[config.mk]
export PLATFORM = ihp-sg13g2
export DESIGN_NAME = ram8_arbiter
export DESIGN_NICKNAME = d
export VERILOG_FILES = /design/src/rtl/ram8_arbiter.sv
export SDC_FILE = /design/constraint.sdc
export NUM_CORES = 1
export LEC_CHECK = 0
export ABC_AREA = 1
export BUFFER_PORTS_ARGS = -buffer_cell sg13g2_buf_1
export CORE_MARGIN = 25
export CORE_UTILIZATION = 50
export DETAILED_ROUTE_END_ITERATION = 8
export PLACE_DENSITY_LB_ADDON = 0.25
export SETUP_SLACK_MARGIN = 0.5
export SLEW_MARGIN = 30
export SYNTH_ARGS = -nofsm -noshare
export SYNTH_HDL_FRONTEND = slang
export SYNTH_SLANG_ARGS = --single-unit
[constraint.sdc]
create_clock -name clk -period 1.2 [get_ports clk]
set_input_delay 0.06 -clock clk [delete_from_list [all_inputs] [get_ports clk]]
set_output_delay 0.06 -clock clk [all_outputs]
set_load 0.005 [all_outputs]
[src/rtl/ram8_arbiter.sv]
// ram8_arbiter: two-requester arbiter/sequencer for one shared 8-word RAM bank.
// Each grant runs IDLE -> ACCESS -> RESP, one RAM access per transaction.
// Tie-break is round-robin on the last winner by default. Define
// RAM8_ARB_FIXED_PRIORITY_EN to make requester 0 always win ties.
module ram8_arbiter #(
  parameter int DATA_WIDTH = 16,
  parameter int ADDR_WIDTH = 3
) (
  input  logic                  clk,
  input  logic                  reset,
  input  logic                  req0,
  input  logic                  req1,
  input  logic                  we0,
  input  logic                  we1,
  input  logic [ADDR_WIDTH-1:0] addr0,
  input  logic [ADDR_WIDTH-1:0] addr1,
  input  logic [DATA_WIDTH-1:0] wdata0,
  input  logic [DATA_WIDTH-1:0] wdata1,
  output logic                  ack0,
  output logic                  ack1,
  output logic [DATA_WIDTH-1:0] rdata0,
  output logic [DATA_WIDTH-1:0] rdata1,
  output logic                  gnt0,
  output logic                  gnt1,
  output logic [ADDR_WIDTH-1:0] mem_addr,
  output logic [DATA_WIDTH-1:0] mem_in,
  output logic                  mem_load,
  input  logic [DATA_WIDTH-1:0] mem_out
);

  typedef enum logic [1:0] {
    IDLE   = 2'd0,
    ACCESS = 2'd1,
    RESP   = 2'd2
  } state_t;

  state_t state;
  logic   owner;   // 0 = requester 0, 1 = requester 1
  logic   winner;
  logic   any_req;

`ifndef RAM8_ARB_FIXED_PRIORITY_EN
  logic   last;    // most recent winner; the other side wins the next tie
`endif

  // Pick the requester to grant from the current request lines.
  always_comb begin
    any_req = req0 | req1;
    winner  = 1'b0;
`ifdef RAM8_ARB_FIXED_PRIORITY_EN
    if (req0) begin
      winner = 1'b0;
    end else begin
      winner = 1'b1;
    end
`else
    if (req0 && req1) begin
      winner = ~last;
    end else if (req0) begin
      winner = 1'b0;
    end else begin
      winner = 1'b1;
    end
`endif
  end

  // Transaction sequencer: latch the winning request, drive one RAM cycle, pulse ack.
  always_ff @(posedge clk) begin
    if (reset) begin
      state    <= IDLE;
      owner    <= 1'b0;
`ifndef RAM8_ARB_FIXED_PRIORITY_EN
      last     <= 1'b1;
`endif
      ack0     <= 1'b0;
      ack1     <= 1'b0;
      gnt0     <= 1'b0;
      gnt1     <= 1'b0;
      mem_load <= 1'b0;
      mem_addr <= {ADDR_WIDTH{1'b0}};
      mem_in   <= {DATA_WIDTH{1'b0}};
      rdata0   <= {DATA_WIDTH{1'b0}};
      rdata1   <= {DATA_WIDTH{1'b0}};
    end else begin
      case (state)
        IDLE: begin
          ack0 <= 1'b0;
          ack1 <= 1'b0;
          if (any_req) begin
            state <= ACCESS;
            owner <= winner;
`ifndef RAM8_ARB_FIXED_PRIORITY_EN
            last  <= winner;
`endif
            gnt0  <= ~winner;
            gnt1  <= winner;
            if (winner) begin
              mem_addr <= addr1;
              mem_in   <= wdata1;
              mem_load <= we1;
            end else begin
              mem_addr <= addr0;
              mem_in   <= wdata0;
              mem_load <= we0;
            end
          end
        end
        ACCESS: begin
          // mem_load doubles as the latched write flag; a read captures mem_out here.
          mem_load <= 1'b0;
          if (!mem_load) begin
            if (owner) begin
              rdata1 <= mem_out;
            end else begin
              rdata0 <= mem_out;
            end
          end
          ack0  <= ~owner;
          ack1  <= owner;
          state <= RESP;
        end
        RESP: begin
          ack0  <= 1'b0;
          ack1  <= 1'b0;
          gnt0  <= 1'b0;
          gnt1  <= 1'b0;
          state <= IDLE;
        end
        default: begin
          ack0     <= 1'b0;
          ack1     <= 1'b0;
          gnt0     <= 1'b0;
          gnt1     <= 1'b0;
          mem_load <= 1'b0;
          state    <= IDLE;
        end
      endcase
    end
  end

endmodule

==> impl_table.tex, run 1 <==
\begin{tabular}{lr}
\hline
Metric & Value \\
\hline
\multicolumn{2}{l}{\textbf{Run status}} \\
\quad Result of the run & finished with violations \\
\quad Failing checks & max-fanout violations \\
\multicolumn{2}{l}{\textbf{Power}} \\
\quad Leakage component of the power & 0.192 uW \\
\quad Proportion of power drawn by flip-flops and latches & 50.4\% \\
\quad Fraction of power consumed by combinational cells & 19.9\% \\
\quad Switching Share & 21.7\% \\
\quad Internal power & 4690 uW \\
\quad Power per cell area & 623 nW/um\^{}2 \\
\quad P\_sw & 1300 uW \\
\quad Worst voltage drop across the vdd grid & 9.51 mV \\
\quad Clock Power Share & 29.7\% \\
\multicolumn{2}{l}{\textbf{Critical path}} \\
\quad Largest stage delay on the critical path & 200 ps \\
\quad Cell repeated most along the worst path & nor2\_2 \\
\quad Top Family by Delay on Critical Path & simple AND/OR/NAND/NOR gates \\
\quad Startpoint type of the worst setup path & flop \\
\quad Arrival time at the worst endpoint & 1210 ps \\
\quad Worst path buffer plus inverter count & 3 \\
\quad Required time at the endpoint of the critical path & 1390 ps \\
\quad Cell with the largest stage delay on the worst path & dfrbpq\_2 \\
\quad Worst-path cell chain & nor2\_2 -> inv\_2 -> nor2\_2 -> buf\_8 -> buf\_16 -> o21ai\_1 -> nor2\_1 \\
\quad Capturing element type of the critical path & flop \\
\quad Critical setup path kind & reg -> reg \\
\quad Top fanout value on the critical path & 8 \\
\multicolumn{2}{l}{\textbf{STA}} \\
\quad Slew Limit Headroom & 91.6\% \\
\quad Hold slack final & 18.3 ps \\
\quad Clock period minus final worst setup slack & 1020 ps \\
\quad Total count of max-transition violations in the final report & 0 \\
\quad Setup repair after global routing missed its margin & true \\
\quad Maximum operating frequency & 982 MHz \\
\quad Fin. Hold Viols & 0 \\
\quad Smallest setup slack after layout & 182 ps \\
\quad Least-Margin Pin Slew & 210 ps \\
\quad Setup clock skew after layout & 7.00 ps \\
\quad Setup violations, final & 0 \\
\quad Setup TNS & 0 ps \\
\quad Max-fanout violation count & 1 \\
\quad Fraction of the cycle the final worst path needs & 84.9\% \\
\multicolumn{2}{l}{\textbf{Place}} \\
\quad Total half-perimeter wirelength after legalization and detailed placement & 10800 um \\
\quad Number of port buffers & 115 \\
\quad Last weighted congestion value of the routability-driven placer & 0.549 \\
\quad Number of placed instances with taps included & 577 \\
\quad Setup slack after placement & 126 ps \\
\multicolumn{2}{l}{\textbf{Synthesis}} \\
\quad Unique cell type count in the Yosys netlist & 17 \\
\quad Number of instances in the synthesized netlist & 387 \\
\quad Post-synth top area cell & dfrbpq\_1 \\
\quad Portion of the post-synthesis area used by sequential elements & 51.6\% \\
\quad Synth Cell Area & 5700 sq um \\
\quad Multiplexer share of the synthesized area & 0\% \\
\quad Synthesized-area fraction occupied by ao, oa, aoi and oai cells & 8.60\% \\
\quad Mean Syn Cell Area & 14.7 sq um \\
\quad Total of warnings raised by yosys & 1 \\
\quad Combinational family with the most area after synthesis & simple AND/OR/NAND/NOR gates \\
\quad Post-synth top area share & 51.6\% \\
\quad Post-synthesis register bit count & 60 \\
\quad Dominant cells by area after synthesis & dfrbpq\_1, nand2\_1, nand3\_1, nor2\_1, a21oi\_1 \\
\quad Xor-xnor portion of the synthesized cell area & 0\% \\
\quad Post-synthesis simple-gate area fraction & 30.6\% \\
\multicolumn{2}{l}{\textbf{Detailed routing}} \\
\quad Number of detailed-route iterations in the first pass & 4 \\
\quad WL final & 21000 um \\
\quad Vias & 4055 \\
\quad Average wire per standard cell & 30.1 um \\
\quad Post-detailed-route count of antenna-violating nets & 0 \\
\quad Number of vias per cell & 5.83 \\
\quad Drc violations & 0 \\
\quad DRC violation total after the first TritonRoute iteration & 527 \\
\multicolumn{2}{l}{\textbf{Cells and area}} \\
\quad Post-layout utilization of the core & 88.9\% \\
\quad Ratio of cells with drive above 1 in the final layout & 31.3\% \\
\quad Antenna cells & 0 \\
\quad NumNets Final & 743 \\
\quad Area growth from synthesis to layout & 68.9\% \\
\quad Number of standard cells in the final layout excluding fillers & 696 \\
\multicolumn{2}{l}{\textbf{Floorplanning}} \\
\quad Effective utilization at floorplan & 52.6\% \\
\quad Area of the core & 10800 sq um \\
\quad Die Span X & 157 um \\
\quad Chip Height & 157 um \\
\quad Floorplan die area & 24600 sq um \\
\quad Placement Rows & 27 \\
\quad Tap cells & 0 \\
\quad I/O Pins & 116 \\
\multicolumn{2}{l}{\textbf{Global routing}} \\
\quad Remaining global-route overflow & 0 \\
\quad Overall routing resource usage & 9.47\% \\
\quad Vias in the first global route & 3548 \\
\quad First-pass GRT wire length & 25200 um \\
\quad Pin count of the biggest net entering global routing & 17 \\
\quad Antenna violations before repair & 0 \\
\multicolumn{2}{l}{\textbf{Clocking}} \\
\quad Clk pin slew, worst setup/hold paths & 40 ps \\
\quad Sinks on the clock net & 60 \\
\quad Clock tree from TritonCTS & built \\
\quad Worst-Skew Late Latency & 330 ps \\
\quad Clock tree root buffer cell & buf\_4 \\
\quad Number of buffers created by CTS & 17 \\
\quad Number of buffers on the longest clock path & 2 \\
\quad Deepest level of the CTS H-tree & 4 \\
\multicolumn{2}{l}{\textbf{Hold path}} \\
\quad Hold crit path type & in -> reg \\
\multicolumn{2}{l}{\textbf{Run}} \\
\quad Max-cap viol count & 0 \\
\hline
\end{tabular}
## metrics by stage
stage / power, uW / area [sq um]
after floorplan: 3390 / 6150
after global placement: 3600 / 7010
after detailed placement: 3620 / 7010
after CTS: 5630 / 8830
after global routing: 6190 / 9630
final: 5990 / 9630
## final timing paths
path               startpoint         end  slack [ps]  cells past startpoint
setup / recovery     state[0]  mem_in[13]         180                      7
hold / removal    mem_out[11]  rdata1[11]          20                      5
setup reg to reg     state[0]  mem_in[13]         180                      7
hold reg to reg     rdata1[6]   rdata1[6]         290                      2
## power by group through the flow
stage / combinational (uW) / clock (uW) / sequential, uW
4_1_cts: 904 / 1750 / 2980
5_1_grt: 1280 / 1890 / 3030
2_1_floorplan: 409 / 0 / 2990
6_report: 1190 / 1780 / 3020
3_5_place_dp: 623 / 0 / 3000
3_3_place_gp: 608 / 0 / 2990
## Yosys cell counts
master    count
buf_8         9
nor2b_1      19
buf_1        12
nand2_1      84
buf_2         8
nor2_2        5
dfrbpq_1     60
nor2_1       52
inv_2         2
buf_4         1
a21oi_1      34
nand2_2       1
inv_1        22
tiehi         1
o21ai_1      20
nand3_1      54
nor3_1        3
## metal layers
metal	track usage [%]	up-vias	wire length, um
Metal1	-	1837	-
Metal2	25.0	1911	10800
Metal3	13.7	303	8060
Metal4	0.545	4	2110
Metal5	0	-	25
## state kept, by name, summed over array words and instances (netlist names)
register,flops
mem_load,1
gnt1,1
ack0,1
mem_in,16
ack1,1
last,1
rdata1,16
owner,1
rdata0,16
state,2
mem_addr,3
gnt0,1
## repair_timing
action	CTS	global route
pin swaps	20	18
setup buffers	13	32
gates resized for setup	85	143
endpoints found under the setup margin	63	114
endpoints found under the hold margin	27	0
hold buffers	42	0
## kinds of logic (layout without fill, tap and decap cells)
| logic type | Yosys count | in the layout |
|---|---|---|
| simple gates | 218 | 218 |
| buf+inv | 54 | 304 |
| other cells | 1 | 60 |
| compound gates | 54 | 54 |
| flops | 60 | 60 |
## worst min-delay path, cell delays in order
cell and delay, ps:
buf_1 60, inv_1 50, nand3_1 80, nand2_1 40, nor2_1 30
## layout by cell type, fill, tap and decap left out, types with 21 or more instances in the layout
cell type / instances
inv_1: 21
dlygate4sd3_1: 42
tiehi: 60
buf_2: 52
buf_1: 125
nor2_1: 41
nand2_2: 33
nand3_1: 54
a21oi_1: 31
buf_8: 47
nand2_1: 52
dfrbpq_2: 40
## layout make-up
class                           instances  area [sq um]
Clock inverter                          4          21.8
Multi-Input combinational cell        272          2440
Sequential cell                        60          3010
Clock buffer                           28           472
Inverter                               24           147
Fill cell                             279          1200
Tie cell                               60           435
Timing Repair Buffer                  248          3090
Note: power is estimated with default switching activity, not from simulation.
==> inputs of run 2 (changes only) <==
- ABC_AREA: 1 -> 0
- clock period: 1.2 -> 1 ns (I/O delays scaled with it)
==> run 2 against run 1 <==
The run now fails in global routing (5_1_grt). Synthesized cell count decreased by 26%. Area after synthesis decreased by 12%.
==> impl_table.tex, run 2 <==
\begin{tabular}{lr}
\hline
Metric & Value \\
\hline
\multicolumn{2}{l}{\textbf{Clocking}} \\
\quad Number of buffers on the longest clock path & 2 (unchanged) \\
\quad Number of buffers created by CTS & 17 (unchanged) \\
\quad Clock tree root buffer cell & buf\_4 \\
\quad Sinks on the clock net & 60 (unchanged) \\
\quad Deepest level of the CTS H-tree & 4 (unchanged) \\
\multicolumn{2}{l}{\textbf{Floorplanning}} \\
\quad Die Span X & 150 um (-4.1\%) \\
\quad I/O Pins & 116 (unchanged) \\
\quad Placement Rows & 26 (-3.7\%) \\
\quad Effective utilization at floorplan & 51.4\% (-1.3 points) \\
\quad Chip Height & 150 um (-4.1\%) \\
\multicolumn{2}{l}{\textbf{Run status}} \\
\quad Result of the run & stopped before the end \\
\quad First error line in the log & [ERROR DPL-0033] detailed placement checks failed during check placement. \\
\quad Halt Stage & global routing (5\_1\_grt) \\
\multicolumn{2}{l}{\textbf{Synthesis}} \\
\quad Most used standard cell by instance count after synthesis & dfrbpq\_1 \\
\quad Dominant cells by area after synthesis & dfrbpq\_1, a21oi\_1, o21ai\_1, nand2\_1, a21o\_1 \\
\quad Unique cell type count in the Yosys netlist & 23 (+6) \\
\quad Portion of the post-synthesis area used by sequential elements & 58.3\% (+6.7 points) \\
\quad Most used flip-flop cell after synthesis & dfrbpq\_1 \\
\quad Total of warnings raised by yosys & 1 (unchanged) \\
\quad Post-synth top area cell & dfrbpq\_1 \\
\quad Post-synth top area share & 58.3\% (+6.7 points) \\
\quad Mean Syn Cell Area & 17.5 sq um (+19\%) \\
\quad Number of instances in the synthesized netlist & 288 (-26\%) \\
\quad Top cell types by occurrence after synthesis & dfrbpq\_1, a21oi\_1, nand2\_1 \\
\quad Post-synthesis register bit count & 60 (unchanged) \\
\quad Synth Cell Area & 5040 sq um (-12\%) \\
\multicolumn{2}{l}{\textbf{Global routing}} \\
\quad Antenna violations before repair & 0 \\
\quad Pin count of the biggest net entering global routing & 17 \\
\multicolumn{2}{l}{\textbf{Place}} \\
\quad Total half-perimeter wirelength after legalization and detailed placement & 9850 um (-8.6\%) \\
\quad Number of port buffers & 115 (unchanged) \\
\quad Last weighted congestion value of the routability-driven placer & 0.522 (-5.0\%) \\
\multicolumn{2}{l}{\textbf{STA}} \\
\quad Worst endpoint type & sequential cell input \\
\quad GRT worst endpoint & mem\_in[8]\$\_SDFFE\_PP0P\_/D \\
\hline
\end{tabular}
==> run 2: cell count changes after synthesis, moves of 5 or more <==
cell	previous run	this run
a21o_1	0	20
a21oi_1	34	51
buf_8	9	3
inv_1	22	2
nand2_1	84	49
nand2b_1	0	17
nand3_1	54	2
nor2_1	52	9
nor2_2	5	0
nor2b_1	19	2
o21ai_1	20	40
==> run 2: cell families after synthesis <==
logic type             count (synthesis)  share of synthesized area [%]
AO/OA/AOI/OAI                        111                           21.4
AND/OR/NAND/NOR                       88                           14.3
flip-flops                            60                           58.3
buffers and inverters                 26                           5.15
multiplexers                           2                          0.720
other                                  1                          0.144
==> run 2: through the flow <==
step | setup slack (ps) | area (sq um) | util, % | instances
2_1_floorplan | 80.8 | 5690 | - | 347
3_3_place_gp | 19.6 | 6510 | 66.4 | 478
3_5_place_dp | -2.81 | 6510 | 66.4 | 478
4_1_cts | 106 | 9020 | 91.9 | 634
==> run 2: what timing repair did <==
item                                    4_1_cts
setup buffers                                71
gates resized for setup                     144
endpoints found under the setup margin      116
hold buffers                                 53
pin swaps                                    37
hold endpoints to repair                     51
==> inputs of run 3 (changes only) <==
- CORE_UTILIZATION: 50 -> 35
- PLACE_DENSITY_LB_ADDON: 0.25 -> 0.15
- SETUP_SLACK_MARGIN: 0.5 -> not set
==> run 3 against run 2 <==
The flow now finishes, with violations (max-fanout violations). Synthesized cell count unchanged. Area after synthesis unchanged.
==> impl_table.tex, run 3 <==
\begin{tabular}{lr}
\hline
Metric & Value \\
\hline
\multicolumn{2}{l}{\textbf{Synthesis}} \\
\quad Unique cell type count in the Yosys netlist & 23 (unchanged) \\
\quad Top cell types by occurrence after synthesis & dfrbpq\_1, a21oi\_1, nand2\_1 \\
\quad Total of warnings raised by yosys & 1 (unchanged) \\
\quad Portion of the post-synthesis area used by sequential elements & 58.3\% (unchanged) \\
\quad Post-synth top area cell & dfrbpq\_1 \\
\quad Most used standard cell by instance count after synthesis & dfrbpq\_1 \\
\quad Dominant cells by area after synthesis & dfrbpq\_1, a21oi\_1, o21ai\_1, nand2\_1, a21o\_1 \\
\quad Post-synth top area share & 58.3\% (unchanged) \\
\quad Most used flip-flop cell after synthesis & dfrbpq\_1 \\
\quad Number of instances in the synthesized netlist & 288 (unchanged) \\
\quad Post-synthesis register bit count & 60 (unchanged) \\
\quad Synth Cell Area & 5040 sq um (unchanged) \\
\quad Mean Syn Cell Area & 17.5 sq um (unchanged) \\
\multicolumn{2}{l}{\textbf{STA}} \\
\quad Setup violations, final & 0 \\
\quad Maximum operating frequency & 1050 MHz \\
\quad Setup clock skew after layout & 5.87 ps \\
\quad Fin. Hold Viols & 0 \\
\quad Max-fanout violation count & 1 \\
\quad Least-Margin Pin Slew & 216 ps \\
\quad Setup TNS & 0 ps \\
\quad Total count of max-transition violations in the final report & 0 \\
\quad Clock period minus final worst setup slack & 948 ps \\
\quad Slew Limit Headroom & 91.4\% \\
\quad Fraction of the cycle the final worst path needs & 94.8\% \\
\multicolumn{2}{l}{\textbf{Global routing}} \\
\quad Pin count of the biggest net entering global routing & 17 \\
\quad First-pass GRT wire length & 19600 um \\
\quad Antenna violations before repair & 0 \\
\quad Remaining global-route overflow & 0 \\
\quad Overall routing resource usage & 6.23\% \\
\quad Vias in the first global route & 2852 \\
\multicolumn{2}{l}{\textbf{Place}} \\
\quad Number of port buffers & 115 (unchanged) \\
\quad Number of placed instances with taps included & 477 (-0.21\%) \\
\quad Placed Area & 6400 sq um (-1.7\%) \\
\quad Total half-perimeter wirelength after legalization and detailed placement & 9740 um (-1.2\%) \\
\quad Last weighted congestion value of the routability-driven placer & 0.531 (+1.9\%) \\
\multicolumn{2}{l}{\textbf{Floorplanning}} \\
\quad Floorplan die area & 28900 sq um \\
\quad Die Span X & 170 um (+13\%) \\
\quad Effective utilization at floorplan & 36.0\% (-15 points) \\
\quad Chip Height & 170 um (+13\%) \\
\quad Area of the core & 14000 sq um \\
\quad Tap cells & 0 \\
\quad I/O Pins & 116 (unchanged) \\
\quad Placement Rows & 31 (+19\%) \\
\multicolumn{2}{l}{\textbf{Power}} \\
\quad Worst voltage drop across the vdd grid & 14.2 mV \\
\quad Leakage component of the power & 0.437 uW \\
\quad Total power draw & 6100 uW \\
\quad Power per cell area & 786 nW/um\^{}2 \\
\multicolumn{2}{l}{\textbf{Run status}} \\
\quad Failing checks & max-fanout violations \\
\quad Result of the run & finished with violations \\
\multicolumn{2}{l}{\textbf{Detailed routing}} \\
\quad Vias & 2694 \\
\quad Metal4 Wirelength & 80 um \\
\quad Post-detailed-route count of antenna-violating nets & 0 \\
\quad Number of detailed-route iterations in the first pass & 4 \\
\quad DRC violation total after the first TritonRoute iteration & 124 \\
\quad Number of vias per cell & 4.86 \\
\quad Metal3 wire length & 5980 um \\
\quad Average wire per standard cell & 23.5 um \\
\quad Metal2 wire length & 6940 um \\
\quad Drc violations & 0 \\
\quad WL final & 13000 um \\
\multicolumn{2}{l}{\textbf{Cells and area}} \\
\quad Antenna cells & 0 \\
\quad Number of standard cells in the final layout excluding fillers & 554 \\
\quad Post-layout utilization of the core & 55.4\% \\
\quad Ratio of cells with drive above 1 in the final layout & 7.94\% \\
\quad Regs by FF count & mem\_in (16), rdata0 (16), rdata1 (16) \\
\quad Area growth from synthesis to layout & 53.9\% \\
\quad Commonest non-fill, non-tap cells in the layout & buf\_1, tiehi, dfrbpq\_1 \\
\quad Storage element area & 2940 sq um \\
\quad Number of fill cells & 793 \\
\quad Area of the multi-input gates & 1840 sq um \\
\quad NumNets Final & 612 \\
\quad Post-route standard cell area excluding fillers & 7750 sq um \\
\quad Most common cell after layout, fill and taps aside & buf\_1 \\
\multicolumn{2}{l}{\textbf{Critical path}} \\
\quad Startpoint type of the worst setup path & flop \\
\quad Arrival time at the worst endpoint & 1150 ps \\
\quad Reg2Reg Depth & 6 \\
\quad Capturing element type of the critical path & flop \\
\quad Top fanout value on the critical path & 5 \\
\quad Required time at the endpoint of the critical path & 1210 ps \\
\quad Critical setup path kind & reg -> reg \\
\multicolumn{2}{l}{\textbf{Clocking}} \\
\quad Worst-Skew Late Latency & 330 ps \\
\quad Clock tree root buffer cell & buf\_4 \\
\quad Sinks on the clock net & 60 (unchanged) \\
\quad Clock tree from TritonCTS & built \\
\quad Number of buffers created by CTS & 17 (unchanged) \\
\quad Clk pin slew, worst setup/hold paths & 30 ps \\
\quad Number of buffers on the longest clock path & 2 (unchanged) \\
\quad Deepest level of the CTS H-tree & 4 (unchanged) \\
\multicolumn{2}{l}{\textbf{Hold path}} \\
\quad Hold crit path type & in -> reg \\
\quad Number of cells on the worst hold path & 3 \\
\multicolumn{2}{l}{\textbf{Run}} \\
\quad Max-cap viol count & 0 \\
\hline
\end{tabular}
-- run 3: cell counts after synthesis --
Identical to the previous run, type by type.
-- run 3: cells by family (layout without fill, tap and decap cells) --
| group | after synthesis | in the layout | synth area share, % |
|---|---|---|---|
| compound gates | 111 | 111 | 21.4 |
| simple gates | 88 | 88 | 14.3 |
| flops | 60 | 60 | 58.3 |
| buf+inv | 26 | 233 | 5.15 |
| mux | 2 | 2 | 0.720 |
| other cells | 1 | 60 | 0.144 |
-- run 3: final cells by class --
cell class	count	share of cell area (%)
flip-flops and latches	60	37.9
repair buffers	209	27.1
multi-input cells	201	23.7
tie cells	60	5.62
clock buffers	17	5.05
clock inverters	4	0.281
inverters	3	0.281
-- run 3: final timing paths --
path                                 start    endpoint  slack [ps]
worst min register to register  rdata1[14]  rdata1[14]         290
worst max register to register        last  mem_in[13]          50
worst min-delay path                   we0    mem_load          30
worst max-delay path                  last  mem_in[13]          50
-- run 3: power breakdown --
group / switching (uW) / internal [uW]
Sequential: 60.4 / 3450
Clock: 675 / 1210
Combinational: 324 / 367
Total: 1060 / 5040
-- run 3: repair_timing --
item                                   in CTS  in global routing
resized for setup                           0                 12
setup buffers                               0                  1
endpoints found under the hold margin      53                  0
setup endpoints to repair                   0                 23
hold buffers                               55                  0
-- run 3: critical path, cell delays in order, from the launching register on --
cell and delay (ps):
dfrbpq_1 180, nand2b_1 90, nand2_2 80, buf_2 120
buf_2 110, o21ai_1 160, a21oi_1 90
-- run 3: per-stage QoR --
stage / hold slack, ps / setup slack (ps)
floorplan: 155 / 60.1
CTS: 27.5 / 32.9
global placement: 231 / 64.2
finish: 34.3 / 52.0
detailed placement: 236 / 43.5
global route: 26.7 / -4.56
-- run 3: routing by layer --
metal	global-route usage (%)	vias to the layer above	part of all wire, %
Metal5	0	-	0
Metal4	0	0	0.62
Metal3	10.2	24	46
Metal2	15.2	1174	53
Metal1	-	1496	-
==> inputs of run 4 (changes only) <==
- PLACE_DENSITY_LB_ADDON: 0.15 -> not set
==> run 4 against run 3 <==
The flow still finishes with violations (max-fanout violations). Clock-buffer cell count stayed put. Non-clock buffer count rose by 5. Cell area grew 0.98%. Critical path type unchanged. Total power is 0.80% higher. Worst hold slack gained 21 ps. Largest cell class unchanged. Fmax up 2.0%.
==> impl_table.tex, run 4 (synthesis gave the netlist of run 3 again) <==
\begin{tabular}{lr}
\hline
Metric & Value \\
\hline
\multicolumn{2}{l}{\textbf{Global routing}} \\
\quad Overall routing resource usage & 6.59\% (+0.36 points) \\
\quad Pin count of the biggest net entering global routing & 17 (unchanged) \\
\quad Remaining global-route overflow & 0 (unchanged) \\
\quad Antenna violations before repair & 0 (unchanged) \\
\quad First-pass GRT wire length & 20900 um (+6.6\%) \\
\quad Vias in the first global route & 3029 (+6.2\%) \\
\multicolumn{2}{l}{\textbf{Critical path}} \\
\quad Worst-path cell chain & inv\_4 -> nor4\_2 -> buf\_1 -> buf\_8 -> nand2b\_1 -> a21oi\_1 \\
\quad Endpoint of the most critical register-to-register path & rdata0[8] \\
\quad Largest stage delay on the critical path & 210 ps (+30 ps) \\
\quad Startpoint type of the worst setup path & flop \\
\quad Top fanout value on the critical path & 8 (+3) \\
\quad Cell with the largest stage delay on the worst path & dfrbpq\_2 \\
\quad Worst R2R Setup Slack & 70 ps (+20 ps) \\
\quad Critical setup path kind & reg -> reg \\
\quad Capturing element type of the critical path & flop \\
\quad Reg2Reg Depth & 6 (unchanged) \\
\quad Arrival time at the worst endpoint & 1140 ps (about the same) \\
\quad Reg-to-Reg Start & state[0] \\
\quad Required time at the endpoint of the critical path & 1210 ps (about the same) \\
\multicolumn{2}{l}{\textbf{STA}} \\
\quad Clock period minus final worst setup slack & 929 ps (-18.7 ps) \\
\quad Setup TNS & 0 ps (unchanged) \\
\quad Setup clock skew after layout & 2.76 ps (-3.11 ps) \\
\quad Total count of max-transition violations in the final report & 0 (unchanged) \\
\quad Slew Limit Headroom & 91.4\% (about the same) \\
\quad Least-Margin Pin Slew & 216 ps (-0.497 ps) \\
\quad Maximum operating frequency & 1080 MHz (+2.0\%) \\
\quad Setup violations, final & 0 (unchanged) \\
\quad Max-fanout violation count & 1 (unchanged) \\
\quad Setup repair after global routing missed its margin & false \\
\quad Smallest setup slack after layout & 70.7 ps (+18.7 ps) \\
\quad Fraction of the cycle the final worst path needs & 92.9\% (-1.9 points) \\
\quad Fin. Hold Viols & 0 (unchanged) \\
\multicolumn{2}{l}{\textbf{Cells and area}} \\
\quad Ratio of cells with drive above 1 in the final layout & 7.16\% (-0.79 points) \\
\quad Area growth from synthesis to layout & 55.4\% \\
\quad Antenna cells & 0 (unchanged) \\
\quad Regs by FF count & mem\_in (16), rdata0 (16), rdata1 (16) \\
\quad Most common cell after layout, fill and taps aside & buf\_1 \\
\quad Number of fill cells & 749 (-5.5\%) \\
\quad Storage element area & 2940 sq um (unchanged) \\
\quad Area of the multi-input gates & 1840 sq um (+0.30\%) \\
\quad NumNets Final & 617 (+0.82\%) \\
\quad Commonest non-fill, non-tap cells in the layout & buf\_1, tiehi, dfrbpq\_1 \\
\multicolumn{2}{l}{\textbf{Floorplanning}} \\
\quad Floorplan die area & 28900 sq um (unchanged) \\
\quad Chip Height & 170 um (unchanged) \\
\quad Placement Rows & 31 (unchanged) \\
\quad Die Span X & 170 um (unchanged) \\
\quad Tap cells & 0 (unchanged) \\
\quad Effective utilization at floorplan & 36.0\% (unchanged) \\
\quad I/O Pins & 116 (unchanged) \\
\quad Area of the core & 14000 sq um (unchanged) \\
\multicolumn{2}{l}{\textbf{Detailed routing}} \\
\quad Number of detailed-route iterations in the first pass & 4 (unchanged) \\
\quad Average wire per standard cell & 24.5 um (+4.5\%) \\
\quad DRC violation total after the first TritonRoute iteration & 111 (-10\%) \\
\quad Post-detailed-route count of antenna-violating nets & 0 (unchanged) \\
\quad Vias & 2804 (+4.1\%) \\
\quad WL final & 13700 um (+5.5\%) \\
\quad Number of vias per cell & 5.02 (+3.2\%) \\
\quad Drc violations & 0 (unchanged) \\
\multicolumn{2}{l}{\textbf{Clocking}} \\
\quad Sinks on the clock net & 60 (unchanged) \\
\quad Number of buffers created by CTS & 17 (unchanged) \\
\quad Clock tree from TritonCTS & built \\
\quad Worst-Skew Late Latency & 330 ps (about the same) \\
\quad Clock tree root buffer cell & buf\_4 \\
\quad Clk pin slew, worst setup/hold paths & 30 ps (about the same) \\
\quad Number of buffers on the longest clock path & 2 (unchanged) \\
\quad Deepest level of the CTS H-tree & 4 (unchanged) \\
\multicolumn{2}{l}{\textbf{Hold path}} \\
\quad Hold crit path type & in -> reg \\
\quad Sink of the worst hold path & mem\_load \\
\quad Hold Path Origin & we1 \\
\quad Number of cells on the worst hold path & 3 (unchanged) \\
\multicolumn{2}{l}{\textbf{Run}} \\
\quad Max-cap viol count & 0 (unchanged) \\
\multicolumn{2}{l}{\textbf{Power}} \\
\quad Power per cell area & 785 nW/um\^{}2 (-0.18\%) \\
\quad Leakage component of the power & 0.445 uW (+1.8\%) \\
\quad Worst voltage drop across the vdd grid & 12.2 mV (-14\%) \\
\multicolumn{2}{l}{\textbf{Run status}} \\
\quad Result of the run & finished with violations \\
\quad Failing checks & max-fanout violations \\
\multicolumn{2}{l}{\textbf{Place}} \\
\quad Setup slack after placement & 43.5 ps (+0.0113 ps) \\
\quad Number of port buffers & 115 (unchanged) \\
\quad Total half-perimeter wirelength after legalization and detailed placement & 10200 um (+4.8\%) \\
\quad Last weighted congestion value of the routability-driven placer & 0.571 (+7.5\%) \\
\hline
\end{tabular}
[run 4: cell count changes in the layout (fill, tap and decap cells not counted)]
cell	before	now
buf_8	18	21
buf_1	133	143
a21oi_1	51	50
a21oi_2	0	1
buf_2	15	7
[run 4: worst max-delay path: cells and delay by family, from the launching register on]
family	cells	cell delay [ps]
buffers and inverters	3	280
AO/OA/AOI/OAI	1	70
AND/OR/NAND/NOR	2	240
flip-flops	1	210
[run 4: cell type report]
cell class | instances | share of cell area (%)
multi-input cells | 201 | 23.5
flip-flops and latches | 60 | 37.6
clock inverters | 4 | 0.278
repair buffers | 214 | 27.8
inverters | 3 | 0.278
clock buffers | 17 | 5.00
tie cells | 60 | 5.56
[run 4: power by group]
group	switching (uW)	internal, uW
registers	57.8	3450
logic	342	385
clock network	691	1210
[run 4: timing repair]
item | CTS | global route
setup endpoints to repair | 0 | 25
setup buffers | 0 | 2
resized for setup | 0 | 12
endpoints found under the hold margin | 54 | 0
hold buffers | 55 | 0
[run 4: worst max path at each step]
stage / from / cells past startpoint / slack (ps) / endpoint
6_report: state[0] / 6 / 70 / rdata0[8]
5_1_grt: last / 6 / 5 / mem_in[4]
4_1_cts: last / 6 / 30 / mem_in[11]
3_5_place_dp: last / 6 / 40 / mem_in[11]
3_3_place_gp: last / 6 / 90 / mem_in[11]
2_1_floorplan: state[0] / 5 / 60 / rdata0[11]
[run 4: through the flow]
| stage | area (sq um) | utilization [%] | hold WS (ps) | instances | total power [uW] |
|---|---|---|---|---|---|
| final | 7830 | 55.9 | 55.5 | 559 | 6140 |
| after floorplan | 5470 | - | 155 | 347 | 3840 |
| after detailed placement | 6460 | 46.1 | 239 | 481 | 4110 |
| after global placement | 6460 | 46.1 | 231 | 481 | 4100 |
| after global routing | 7830 | 55.9 | 53.3 | 559 | 6420 |
| after CTS | 7770 | 55.5 | 32.9 | 557 | 6180 |
[run 4: routing by layer]
layer	wire length, um	vias up	track usage (%)
Metal5	0	-	0
Metal4	216	0	0.0314
Metal3	6550	48	10.9
Metal2	6940	1242	16.0
Metal1	-	1514	-
